File: config.mk
export PLATFORM = ihp-sg13g2
export DESIGN_NAME = uart_tx_buf
export DESIGN_NICKNAME = d
export VERILOG_FILES = /design/src/rtl/uart_tx_buf.sv
export SDC_FILE = /design/constraint.sdc
export NUM_CORES = 1
export LEC_CHECK = 0
export BUFFER_PORTS_ARGS = -buffer_cell sg13g2_buf_2
export CAP_MARGIN = 10
export CORE_MARGIN = 22
export CORE_UTILIZATION = 48
export CTS_CLUSTER_DIAMETER = 200
export DETAILED_ROUTE_END_ITERATION = 12
export HOLD_SLACK_MARGIN = 0.05
export PLACE_DENSITY = 0.7
export SLEW_MARGIN = 25
export SYNTH_ARGS = -nofsm -noshare
export SYNTH_HDL_FRONTEND = slang
export SYNTH_SLANG_ARGS = --single-unit
File: constraint.sdc
create_clock -name clk -period 1.15 [get_ports clk]
set_input_delay 0.115 -clock clk [delete_from_list [all_inputs] [get_ports clk]]
set_output_delay 0.115 -clock clk [all_outputs]
set_load 0.03 [all_outputs]
File: src/rtl/uart_tx_buf.sv
// Buffered UART transmitter: a DEPTH-entry byte FIFO feeding an 8N1 serializer.
// Back-to-back frames are sent with no idle gap while the FIFO holds data.
module uart_tx_buf #(
   parameter int BAUD  = 5207,
   parameter int DEPTH = 8
) (
   input  logic                     clk,
   input  logic                     rst,
   input  logic                     send_start,
   input  logic [7:0]               send_data,
   output logic                     send_full,
   output logic                     send_busy,
   output logic                     send_finish,
   output logic                     send_overflow,
   output logic [$clog2(DEPTH):0]   level,
   output logic                     uart_dout
);

   localparam int CW = $clog2(BAUD);
   localparam int PW = $clog2(DEPTH);
   localparam int LW = PW + 1;
   localparam logic [CW-1:0] BAUD_LAST = CW'(BAUD - 1);
   localparam logic [CW-1:0] BAUD_PRE  = CW'(BAUD - 2);

   typedef enum logic [1:0] {IDLE, START, DATA, STOP} state_t;

   state_t        r_state;
   logic [7:0]    r_mem [DEPTH];
   logic [PW-1:0] r_wptr;
   logic [PW-1:0] r_rptr;
   logic [LW-1:0] r_level;
   logic [CW-1:0] r_baudCnt;
   logic [2:0]    r_bitIdx;
   logic [7:0]    r_shift;
   logic          r_dout;
   logic          r_finish;
   logic          r_overflow;

   logic w_full;
   logic w_push;
   logic w_bitEnd;
   logic w_pop;

   // Full comes from the registered level only, so a same-cycle pop never frees a slot.
   assign w_full   = (r_level == LW'(DEPTH));
   assign w_push   = send_start && !w_full && !rst;
   assign w_bitEnd = (r_baudCnt == BAUD_LAST);
   assign w_pop    = (r_level != '0) && ((r_state == IDLE) || ((r_state == STOP) && w_bitEnd));

   always_ff @(posedge clk) begin
      if (w_push) begin
         r_mem[r_wptr] <= send_data;
      end
   end

   always_ff @(posedge clk) begin
      if (rst) begin
         r_state    <= IDLE;
         r_wptr     <= '0;
         r_rptr     <= '0;
         r_level    <= '0;
         r_baudCnt  <= '0;
         r_bitIdx   <= '0;
         r_shift    <= '0;
         r_dout     <= 1'b1;
         r_finish   <= 1'b0;
         r_overflow <= 1'b0;
      end else begin
         if (w_push) begin
            r_wptr <= r_wptr + PW'(1);
         end
         if (w_pop) begin
            r_rptr  <= r_rptr + PW'(1);
            r_shift <= r_mem[r_rptr];
         end
         case ({w_push, w_pop})
            2'b10:   r_level <= r_level + LW'(1);
            2'b01:   r_level <= r_level - LW'(1);
            default: r_level <= r_level;
         endcase
         r_overflow <= send_start && w_full;
         // Raised one cycle early so the registered pulse lands on the last STOP cycle.
         r_finish   <= (r_state == STOP) && (r_baudCnt == BAUD_PRE);

         case (r_state)
            IDLE: begin
               r_dout    <= 1'b1;
               r_baudCnt <= '0;
               if (w_pop) begin
                  r_state <= START;
                  r_dout  <= 1'b0;
               end
            end
            START: begin
               if (w_bitEnd) begin
                  r_baudCnt <= '0;
                  r_bitIdx  <= '0;
                  r_dout    <= r_shift[0];
                  r_state   <= DATA;
               end else begin
                  r_baudCnt <= r_baudCnt + CW'(1);
               end
            end
            DATA: begin
               if (w_bitEnd) begin
                  r_baudCnt <= '0;
                  if (r_bitIdx == 3'd7) begin
                     r_state <= STOP;
                     r_dout  <= 1'b1;
                  end else begin
                     r_bitIdx <= r_bitIdx + 3'd1;
                     r_dout   <= r_shift[1];
                     r_shift  <= {1'b0, r_shift[7:1]};
                  end
               end else begin
                  r_baudCnt <= r_baudCnt + CW'(1);
               end
            end
            STOP: begin
               if (w_bitEnd) begin
                  r_baudCnt <= '0;
                  if (w_pop) begin
                     r_state <= START;
                     r_dout  <= 1'b0;
                  end else begin
                     r_state <= IDLE;
                     r_dout  <= 1'b1;
                  end
               end else begin
                  r_baudCnt <= r_baudCnt + CW'(1);
               end
            end
            default: begin
               r_state <= IDLE;
               r_dout  <= 1'b1;
            end
         endcase
      end
   end

   assign send_full     = w_full;
   assign send_busy     = (r_state != IDLE);
   assign send_finish   = r_finish;
   assign send_overflow = r_overflow;
   assign level         = r_level;
   assign uart_dout     = r_dout;

endmodule

# Word level (Yosys, flattened, before mapping)
# Memories as Yosys holds them, arrays and structs flattened. A register that Yosys moved wholly into a read port is not among the register bits.
# Cells that the tools add are included.
[word_totals] regBits=39 ram_bits=64 in_bits=11 output_inout_bits=9 n_memories=1
[mem_list] memory="r_mem" depth=8 word_bits=8 rd=1 rd_clocked_by_memory_dff=1 write_ports=1 line="28" text="logic [7:0] r_mem [DEPTH];"
[classes] addsub=6 n_eq_ne=15 muxes=28 n_reduce_logical=18
[op_table] cell="2-to-1 mux 8 bit" count=4
[op_table] cell="== test 13 bit, second input constant" count=2
[op_table] cell="case mux 13 bit (2 select lines)" count=1
[op_table] cell="2-to-1 mux 3 bit" count=5
[op_table] cell="adder 13 x 1 -> 13 bit, second input constant" count=1
[op_table] cell="2-to-1 mux 13 bit" count=1
[op_table] cell="!= test 2 bit, second input constant" count=6
[op_table] cell="2-to-1 mux 2 bit" count=5
[op_table] cell="adder 3 x 1 -> 3 bit, second input constant" count=3
[op_table] cell="2-to-1 mux 1 bit" count=8
[op_table] cell="case mux 2 bit (4 select lines)" count=1
[op_table] cell="case mux 4 bit (2 select lines)" count=1
[op_table] cell="== test 2 bit, second input constant" count=3
[op_table] cell="logical AND 1 bit" count=6
[op_table] cell="case mux 3 bit (2 select lines)" count=1
[op_table] cell="nonzero test 2 bit" count=3
[op_table] cell="AND reduction 5 bit" count=1
[op_table] cell="adder 4 x 1 -> 4 bit, second input constant" count=1
[op_table] cell="== test 2 x 1 -> 1 bit, second input constant" count=2
[op_table] cell="== test 4 bit, second input constant" count=1
[op_table] cell="case mux 1 bit (4 select lines)" count=1
[op_table] cell="AND reduction 4 bit" count=1
[op_table] cell="nonzero test 4 bit" count=1
[op_table] cell="subtractor 4 x 1 -> 4 bit, second input constant" count=1
[op_table] cell="6 further kinds" count=7

# Longest topological paths before layout
# Gate-level depths: netlist of run 1.
[depth] depth_word=8 ltp_mapped=9 mapped_depth_nobuf=6

# Worst setup path before layout of run 1
# OpenSTA, ideal clock, no wires.
[synth_timing] path_type="register -> register" start="register r_level[0], in the netlist level[0]" end="memory r_mem[2][0]" setup_ns=0.122 t_arrival_ns=1.258 required_ns=1.028 setup_slack_ns=-0.230 stages_incl_launch_ff=10 path_buffers=3 period_less_slack_ns=1.380 path_cell_list="dfrbpq_1 buf_8 nor3_1 and2_1 nor2b_1 buf_4 nand2b_2 nor3_1 buf_4 mux2_1"
[synth_via] elab_chain_len=6
[synth_lines] element="from (decl)" line="31" text="logic [LW-1:0] r_level;"
[synth_lines] element="from (signal assigned)" line="77" text="2'b10: r_level <= r_level + LW'(1);"
[synth_lines] element="from (signal assigned)" line="78" text="2'b01: r_level <= r_level - LW'(1);"
[synth_lines] element="from (signal assigned)" line="79" text="default: r_level <= r_level;"
[synth_lines] element="== test 4 bit" line="45" text="assign w_full = (r_level == LW'(DEPTH));"
[synth_lines] element="net send_full" line="11" text="output logic send_full,"
[synth_lines] element="zero test 1 bit" line="46" text="assign w_push = send_start && !w_full && !rst;"
[synth_lines] element="logical AND 1 bit (2 in series)" line="46"
[synth_lines] element="2-to-1 mux 1 bit" line="51" text="if (w_push) begin"
[synth_lines] element="2-to-1 mux 1 bit (not written as such)" line="52" text="r_mem[r_wptr] <= send_data;"
[synth_lines] element="to (decl)" line="28"
# The timed path passes the listed nets, and every way through them passes these cells.

# Final worst setup path of run 1
[layout_timing] start="register r_baudCnt[3]" end="register r_shift[3]"
[layout_via] elab_chain_len=8
[layout_lines] element="from (decl)" line="32" text="logic [CW-1:0] r_baudCnt;"
[layout_lines] element="from (signal assigned)" line="101" text="r_baudCnt <= r_baudCnt + CW'(1);"
[layout_lines] element="from (signal assigned)" line="116" text="r_baudCnt <= r_baudCnt + CW'(1);"
[layout_lines] element="from (signal assigned)" line="130" text="r_baudCnt <= r_baudCnt + CW'(1);"
[layout_lines] element="== test 13 bit *" line="47" text="assign w_bitEnd = (r_baudCnt == BAUD_LAST);"
[layout_lines] element="logical AND 1 bit" line="48" text="assign w_pop = (r_level != '0) && ((r_state == IDLE) || ((r_state == STOP) && w_bitEnd));"
[layout_lines] element="logical OR 1 bit" line="48"
[layout_lines] element="logical AND 1 bit" line="48"
[layout_lines] element="2-to-1 mux 8 bit" line="72" text="if (w_pop) begin"
[layout_lines] element="2-to-1 mux 8 bit" line="107" text="if (r_bitIdx == 3'd7) begin"
[layout_lines] element="2-to-1 mux 8 bit" line="105" text="if (w_bitEnd) begin"
[layout_lines] element="2-to-1 mux 8 bit *" line="85" text="case (r_state)"
[layout_lines] element="to (signal assigned)" line="74" text="r_shift <= r_mem[r_rptr];"
[layout_lines] element="to (signal assigned)" line="113" text="r_shift <= {1'b0, r_shift[7:1]};"
[layout_lines] element="to (decl)" line="34" text="logic [7:0] r_shift;"
# Mark *: on every way between the ends. The rest lies on a longest branch, timed or not.
# A chain may end at the register's enable or synchronous reset.

==> results of run 1 <==
-- final cells by class --
class,count,area share
multi-input combinational,277,0.323
clock inverter,6,0.00271
sequential,106,0.431
timing repair buffer,117,0.112
inverter,12,0.00541
clock buffer,17,0.0621
tie,106,0.0637
-- repair_timing --
item / CTS / global route
hold endpoints to repair: 3 / 10
pin swaps: 15 / 29
endpoints found under the setup margin: 66 / 77
hold buffers: 2 / 3
setup buffers: 2 / 19
gates resized for setup: 20 / 40
-- synthesized netlist by cell type, types with 10 or more instances --
library cell,count
nor3_1,13
inv_1,12
nand2b_1,10
a21oi_1,31
nand2_1,22
dfrbpq_1,106
xor2_1,10
nand3_1,11
nor2b_1,15
buf_1,13
buf_4,10
nor2_1,28
mux2_1,67
mux4_1,16
-- report_power, final --
part	switching, mW	total [mW]	internal, mW
combinational	0.832	1.88	1.05
sequential	0.177	5.77	5.59
clock	1.06	3.16	2.10
-- metal layers --
| metal | wire length (µm) | part of all wire | GRT usage |
|---|---|---|---|
| Metal2 | 8900 | 0.58 | 0.161 |
| Metal3 | 6150 | 0.40 | 0.0932 |
| Metal4 | 332 | 0.022 | 0.00120 |
| Metal5 | 0 | 0 | 0 |
-- through the flow --
step	instance area, µm²	total power [mW]
floorplan	10300	7.05
global placement	10800	7.36
detailed placement	10800	7.41
CTS	11700	10.7
global route	12100	11.2
finish	12100	10.8
-- worst min-delay path by stage --
stage	cells past startpoint	start	to	slack (ns)
floorplan	2	rst	send_overflow	0.26
global placement	2	r_shift[6]	r_shift[5]	0.28
finish	2	send_data[5]	r_mem[3][5]	0.07
global route	2	send_data[5]	r_mem[1][5]	0.07
CTS	2	send_data[7]	r_mem[3][7]	0.05
detailed placement	2	r_bitIdx[2]	r_bitIdx[2]	0.29
-- cells by family after synthesis --
group | Yosys count
other | 1
and+or+nand+nor | 129
xor gates and xnor gates | 18
AOI/OAI and AO/OA | 47
muxes | 83
DFF | 106
buffers and inverters | 50
-- state kept, by name, summed over array words and instances, names as in the netlist, 2 cells and up, named ones only --
| name | count |
|---|---|
| r_mem | 64 |
| r_baudCnt | 13 |
| r_wptr | 3 |
| r_state | 2 |
| level | 4 |
| r_shift | 8 |
| r_rptr | 3 |
| r_bitIdx | 3 |
==> results.yml, run 1 <==
critical_path:
  cp_max_fo: 7
  cp_cell_sequence: "nand2b_1, or3_1, nor3_2, nand3_1, buf_4, o21ai_1, a21oi_2"
  r2r_cells: 7
  cp_slowest_stage_delay_ns: 0.21
  timing.critical_path.from: "r_baudCnt[3]"
  rrSetupSlack_ns: -0.07
  r2r-start: "r_baudCnt[3]"
  critPathKind: "reg2reg"
  cp.depth: 7
  arrival_ns: 1.39
  cp_data_required_time_ns: 1.32
  cp_num_buf_inv: 1
  critPathCaptureType: "flip-flop"
  r2r_end: "r_shift[3]"
  critical_path.top_delay_family: "simple AND/OR/NAND/NOR gates"
  crit_path_top_delay_cell: "or3_1"
  cp-start-kind: "flip-flop"
  endpoint: "r_shift[3]"
global_route:
  grt_pass1_wl_mm: 23.8
  track_usage: 0.0619
  grt_pass1_vias: 3663
  antenna_found_initial: 0
  overflow: 0
  grt_max_degree: 17
synthesis:
  synth_xor_xnor_area_share: 0.0276
  synthFlopType: "dfrbpq_1"
  synthMuxAreaShare: 0.193
  yosysUniqueCellTypes: 38
  synth_top_cell_by_area: "dfrbpq_1"
  synth-simple-area-share: 0.126
  synth_area_um2: 9460
  syn_inst: 434
  synth_compound_area_frac: 0.0483
  synth_area_leaders: "dfrbpq_1 55%, mux2_1 13%, mux4_1 6.4%"
  syn_area_per_cell_um2: 21.8
  ys_ff_latch: 106
  yosysWarnings: 1
  synth_comb_area_leader: "multiplexers"
  seq_area_frac_synth: 0.549
  synth_top_area_frac: 0.549
route:
  wirelength_mm: 15.4
  wl_per_cell_um: 24.0
  first_pass_iters: 4
  drc_errors: 0
  drt-initial-drc-count: 175
  vias_per_cell: 5.55
  ant_nets: 0
  dr_total_vias: 3555
run_status:
  violations: "max-fanout violations, negative setup slack"
  status: "finished with violations"
sta:
  min_period_ns: 1.22
  finalCritPeriodShare: 1.06
  drv_fanout: 1
  report.final.slew_viol_count: 0
  rsz0062_at_grt: "yes"
  holdWs_ns: 0.0700
  fmax_mhz: 817
  setup_ws_ns: -0.0740
  report.final.hold_viol_count: 0
  clock_skew_ns: 0.00576
  max_slew_margin: 0.895
  finalSetupViolCount: 16
  tightestPinTransition_ns: 0.263
  tns_ns: -0.682
floorplanning:
  num_io_pins: 20
  rows: 36
  die_x_um: 184
  die_h_um: 184
  initial_core_util: 0.496
  taps: 0
  core_um2: 19100
  die-area_um2: 34000
layout:
  drive_gt1_frac: 0.198
  final_cells: 641
  antenna_cells: 0
  final_cell_mix: "106 x tiehi, 100 x dfrbpq_1, 67 x mux2_1"
  fill_cells: 915
  multiInputGateArea_um2: 3900
  layout_commonest_cell: "tiehi"
  seq_area_um2: 5200
  post-route-util: 0.633
  fin_nets: 648
  syn2layout_area_growth_pct: 27.5
clocking:
  clkSinkCount: 106
  clock_latency_ns: 0.30
  clkTransAtPathRegs_ns: 0.03
  cts_tree: "built"
  numCtsBuffers: 17
  cts_root_buf: "buf_8"
  h-tree-depth: 4
  cts_max_path_buffers: 2
placed_design:
  io_buffers: 19
  dp_hpwl_mm: 10.8
  gp_congestion: 0.470
  dp_cells: 594
  dpl_worst_slack_ns: -0.0860
run:
  maxCapViolCount: 0
power_and_ir_drop:
  p_per_area_nw_per_um2: 896
  peakVddDrop_v: 0.00704
  leakagePower_nw: 522
hold_path:
  holdCritPathClass: "in2reg"
Power figures use the tool's default switching activity.
==> run 2, diff against run 1 <==
--- a/config.mk
+++ b/config.mk
@@ -17,3 +17,4 @@
 export SYNTH_ARGS = -nofsm -noshare
 export SYNTH_HDL_FRONTEND = slang
 export SYNTH_SLANG_ARGS = --single-unit
+export TNS_END_PERCENT = 20
==> run 2 against run 1 <==
Effect of this change: the run still ends with max-fanout violations, negative setup slack unresolved; clock-buffer cell count up 9; hold slack better by 0.0038 ns; sequential power about the same; routed wire length down 1.4%; critical path depth unchanged; die area unchanged; power up 0.32%; final area down 0.57%; flip-flop and latch count unchanged; via count down 0.42%; first-iteration DRC count down 42%; critical endpoint is now r_shift[2]; largest cell class unchanged; largest power group unchanged.
==> results.yml, run 2 (synthesized netlist as in run 1, its figures left out) <==
run_status:
  status: "finished with violations"
  violations: "max-fanout violations, negative setup slack"
hold_path:
  holdCritPathClass: "in2reg"
critical_path:
  cp-start-kind: "flip-flop"
  r2r_end: "r_shift[2]"
  critPathCaptureType: "flip-flop"
  r2r_cells: 7
  endpoint: "r_shift[2]"
  arrival_ns: 1.36
  cp_data_required_time_ns: 1.32
  cp_max_fo: 4
  rrSetupSlack_ns: -0.04
  critPathKind: "reg2reg"
sta:
  tns_ns: -0.191
  holdWs_ns: 0.0737
  finalCritPeriodShare: 1.03
  drv_fanout: 1
  max_slew_margin: 0.884
  min_period_ns: 1.19
  setup_ws_ns: -0.0352
  report.final.hold_viol_count: 0
  tightestPinTransition_ns: 0.292
  finalSetupViolCount: 13
  clock_skew_ns: 0.00367
  rsz0062_at_grt: "yes"
  report.final.slew_viol_count: 0
  fmax_mhz: 844
route:
  wl_metal2_mm: 8.68
  drc_errors: 0
  vias_per_cell: 5.48
  metal4WireLength_um: 171
  ant_nets: 0
  wl_metal3_mm: 6.31
  dr_total_vias: 3540
  first_pass_iters: 4
  drt-initial-drc-count: 102
  wl_per_cell_um: 23.5
  wirelength_mm: 15.2
layout:
  seq_area_um2: 5210
  post-route-util: 0.629
  largest_reg_flops: 64
  layout_commonest_cell: "tiehi"
  drive_gt1_frac: 0.186
  fill_cells: 882
  multiInputGateArea_um2: 3870
  largest-register: "r_mem"
  design_area_um2: 12000
  syn2layout_area_growth_pct: 26.8
  final_cells: 646
  final_cell_mix: "106 x tiehi, 98 x dfrbpq_1, 67 x mux2_1"
  biggestRegsByFlops: "r_mem (64), r_baudCnt (13), r_shift (8)"
  antenna_cells: 0
  fin_nets: 644
power_and_ir_drop:
  switching_share: 0.194
  leakagePower_nw: 532
  power_frac_comb: 0.166
  clkPwrFrac: 0.301
  seqPwrFrac: 0.533
  finalPower_mw: 10.8
  power_switching_mw: 2.10
  peakVddDrop_v: 0.0226
  internal-power_mw: 8.74
  p_per_area_nw_per_um2: 904
clocking:
  clock_latency_ns: 0.30
  numCtsBuffers: 17
  cts_tree: "built"
  clkTransAtPathRegs_ns: 0.03
  h-tree-depth: 4
  cts_root_buf: "buf_8"
  clkSinkCount: 106
  cts_max_path_buffers: 2
global_route:
  grt_max_degree: 17
  overflow: 0
  track_usage: 0.0621
  antenna_found_initial: 0
  grt_pass1_vias: 3749
  grt_pass1_wl_mm: 24.2
placed_design:
  place_area_um2: 10800
  dpl_worst_slack_ns: -0.100
  dp_cells: 596
  io_buffers: 19
  gp_congestion: 0.469
  dp_hpwl_mm: 11.0
floorplanning:
  rows: 36
  die-area_um2: 34000
  core_um2: 19100
  die_h_um: 184
  die_x_um: 184
  num_io_pins: 20
  initial_core_util: 0.496
  taps: 0
run:
  maxCapViolCount: 0
run 2: worst min path at each step:
stage | from | to | slack [ns] | cells past startpoint
3_5_place_dp | r_bitIdx[2] | r_bitIdx[2] | 0.29 | 2
4_1_cts | send_data[1] | r_mem[2][1] | 0.06 | 2
2_1_floorplan | rst | send_overflow | 0.26 | 2
3_3_place_gp | r_shift[1] | r_shift[0] | 0.28 | 2
5_1_grt | send_data[2] | r_mem[1][2] | 0.05 | 2
6_report | send_data[2] | r_mem[1][2] | 0.07 | 2
run 2: repair_timing:
item,4_1_cts,5_1_grt
pin swaps,16,18
resized for setup,15,28
hold buffers,5,0
endpoints found under the hold margin,16,0
setup buffers,7,7
setup endpoints to repair,63,49
run 2: power groups by stage:
stage	registers [mW]	clock network, mW	logic, mW
final	5.78	3.26	1.80
after global routing	5.80	3.45	1.95
after CTS	5.78	3.33	1.70
after detailed placement	5.82	0	1.63
after global placement	5.80	0	1.59
after floorplan	5.77	0	1.25
run 2: critical path, cell delays in order (launching register included):
cell	delay, ns
dfrbpq_1	0.23
buf_4	0.15
mux4_1	0.24
nor2b_1	0.08
a21oi_1	0.10
nor3_1	0.06
o21ai_1	0.12
a21oi_1	0.08
run 2: layer usage:
metal,GRT usage,share of wire
Metal2,0.160,0.57
Metal3,0.0952,0.42
Metal4,0.000667,0.011
Metal5,0,0
run 2: area by class of cell:
cell class,count,share of cell area
Clock buffer,26,0.0679
Multi-Input combinational cell,277,0.323
Clock inverter,6,0.00272
Inverter,12,0.00544
Sequential cell,106,0.434
Timing Repair Buffer,113,0.103
Tie cell,106,0.0641
==> run 3, diff against run 2 <==
==> constraint.sdc (replaced) <==
create_clock -name clk -period 1.15 [get_ports clk]
set_input_delay 0.115 -clock clk [delete_from_list [all_inputs] [get_ports clk]]
set_output_delay 0.115 -clock clk [all_outputs]
set_load 0.005 [all_outputs]
==> run 3 against run 2 <==
Effect of this change: the run still ends with max-fanout violations, negative setup slack unresolved; utilization down 0.96 points; flip-flop and latch count unchanged; critical endpoint is now r_shift[0]; sequential power about the same; highest routed layer unchanged; sequential share of layout area up 0.67 points; via count down 1.6%; hold slack worse by 0.0040 ns.
==> results.yml, run 3 (synthesized netlist as in run 1, its figures left out) <==
run_status:
  status: "finished with violations"
  violations: "max-fanout violations, negative setup slack"
layout:
  largest-register: "r_mem"
  biggestRegsByFlops: "r_mem (64), r_baudCnt (13), r_shift (8)"
  post-route-util: 0.620
  design_area_um2: 11800
  fill_cells: 910
  antenna_cells: 0
  drive_gt1_frac: 0.174
  fin_nets: 640
  layout_commonest_cell: "tiehi"
  syn2layout_area_growth_pct: 24.9
  largest_reg_flops: 64
  final_cell_mix: "106 x tiehi, 98 x dfrbpq_1, 67 x mux2_1"
clocking:
  h-tree-depth: 4
  cts_tree: "built"
  clkSinkCount: 106
  numCtsBuffers: 17
  cts_root_buf: "buf_8"
  clkTransAtPathRegs_ns: 0.03
  clock_latency_ns: 0.30
  cts_max_path_buffers: 2
floorplanning:
  die_x_um: 184
  core_um2: 19100
  taps: 0
  num_io_pins: 20
  die-area_um2: 34000
  initial_core_util: 0.496
  die_h_um: 184
  rows: 36
sta:
  setup_ws_ns: -0.0134
  tightestPinTransition_ns: 0.210
  drv_fanout: 1
  finalCritPeriodShare: 1.01
  max_slew_margin: 0.916
  finalSetupViolCount: 7
  report.final.hold_viol_count: 0
  rsz0062_at_grt: "yes"
  holdWs_ns: 0.0697
  min_period_ns: 1.16
  report.final.slew_viol_count: 0
  clock_skew_ns: 0.00553
  fmax_mhz: 860
global_route:
  track_usage: 0.0617
  antenna_found_initial: 0
  overflow: 0
  grt_pass1_wl_mm: 23.7
  grt_max_degree: 17
  grt_pass1_vias: 3650
route:
  first_pass_iters: 4
  dr_total_vias: 3483
  ant_nets: 0
  drc_errors: 0
  drt-initial-drc-count: 155
  vias_per_cell: 5.50
  wl_per_cell_um: 23.7
  wirelength_mm: 15.0
placed_design:
  gp_congestion: 0.475
  place_area_um2: 10700
  dp_hpwl_mm: 10.8
  io_buffers: 19
critical_path:
  critPathKind: "reg2reg"
  arrival_ns: 1.33
  critical_path.top_delay_family: "simple AND/OR/NAND/NOR gates"
  cp_slowest_stage_delay_ns: 0.19
  cp_max_fo: 8
  cp-start-kind: "flip-flop"
  cp_cell_sequence: "nand2b_2, or3_1, nor4_2, buf_2, buf_8, nand2_1, a21oi_1"
  crit_path_top_delay_cell: "dfrbpq_2"
  critPathCaptureType: "flip-flop"
  cp_num_buf_inv: 2
  cp_data_required_time_ns: 1.32
power_and_ir_drop:
  leakagePower_nw: 539
  p_per_area_nw_per_um2: 895
  peakVddDrop_v: 0.0141
hold_path:
  holdCritPathClass: "in2reg"
run:
  maxCapViolCount: 0
-- run 3: path summary, 6_finish.rpt --
check / cells after the start / end / start / slack [ns]
setup / recovery: 7 / r_shift[0] / r_baudCnt[3] / -0.01
hold / removal: 2 / r_mem[2][1] / send_data[1] / 0.07
setup reg to reg: 7 / r_shift[0] / r_baudCnt[3] / -0.01
hold reg to reg: 2 / r_shift[3] / r_shift[4] / 0.30
-- run 3: routing by layer --
| layer | vias up | track usage | wire (µm) |
|---|---|---|---|
| Metal5 | - | 0 | 0 |
| Metal2 | 1530 | 0.161 | 8620 |
| Metal1 | 1899 | - | - |
| Metal3 | 54 | 0.0927 | 6110 |
| Metal4 | 0 | 0.00147 | 242 |
-- run 3: repair_timing --
action / CTS / global route
gates resized for setup: 17 / 29
setup buffers: 8 / 5
pin swaps: 17 / 18
hold buffers: 1 / 0
endpoints found under the setup margin: 79 / 100
endpoints found under the hold margin: 1 / 0
-- run 3: area by class of cell --
cell class / count / area [µm²] / share of cell area
tie: 106 / 769 / 0.0651
clock buffer: 17 / 749 / 0.0634
inverter: 12 / 65.3 / 0.00553
timing repair buffer: 109 / 1160 / 0.0981
clock inverter: 6 / 32.7 / 0.00276
multi-input combinational: 277 / 3830 / 0.324
sequential: 106 / 5210 / 0.441
-- run 3: per-stage QoR --
stage	power [mW]	instances	setup WS, ns	TNS [ns]
after floorplan	6.97	539	-0.0679	-1.21
after global placement	7.29	596	-0.109	-0.962
after detailed placement	7.33	596	-0.104	-1.69
after CTS	10.6	628	-0.0291	-0.206
after global routing	10.9	633	-0.104	-3.25
final	10.6	633	-0.0134	-0.0610
-- run 3: report_power, final --
part | internal (mW) | total, mW | switching [mW]
registers | 5.59 | 5.77 | 0.182
clock network | 2.10 | 3.15 | 1.05
logic | 0.913 | 1.65 | 0.739
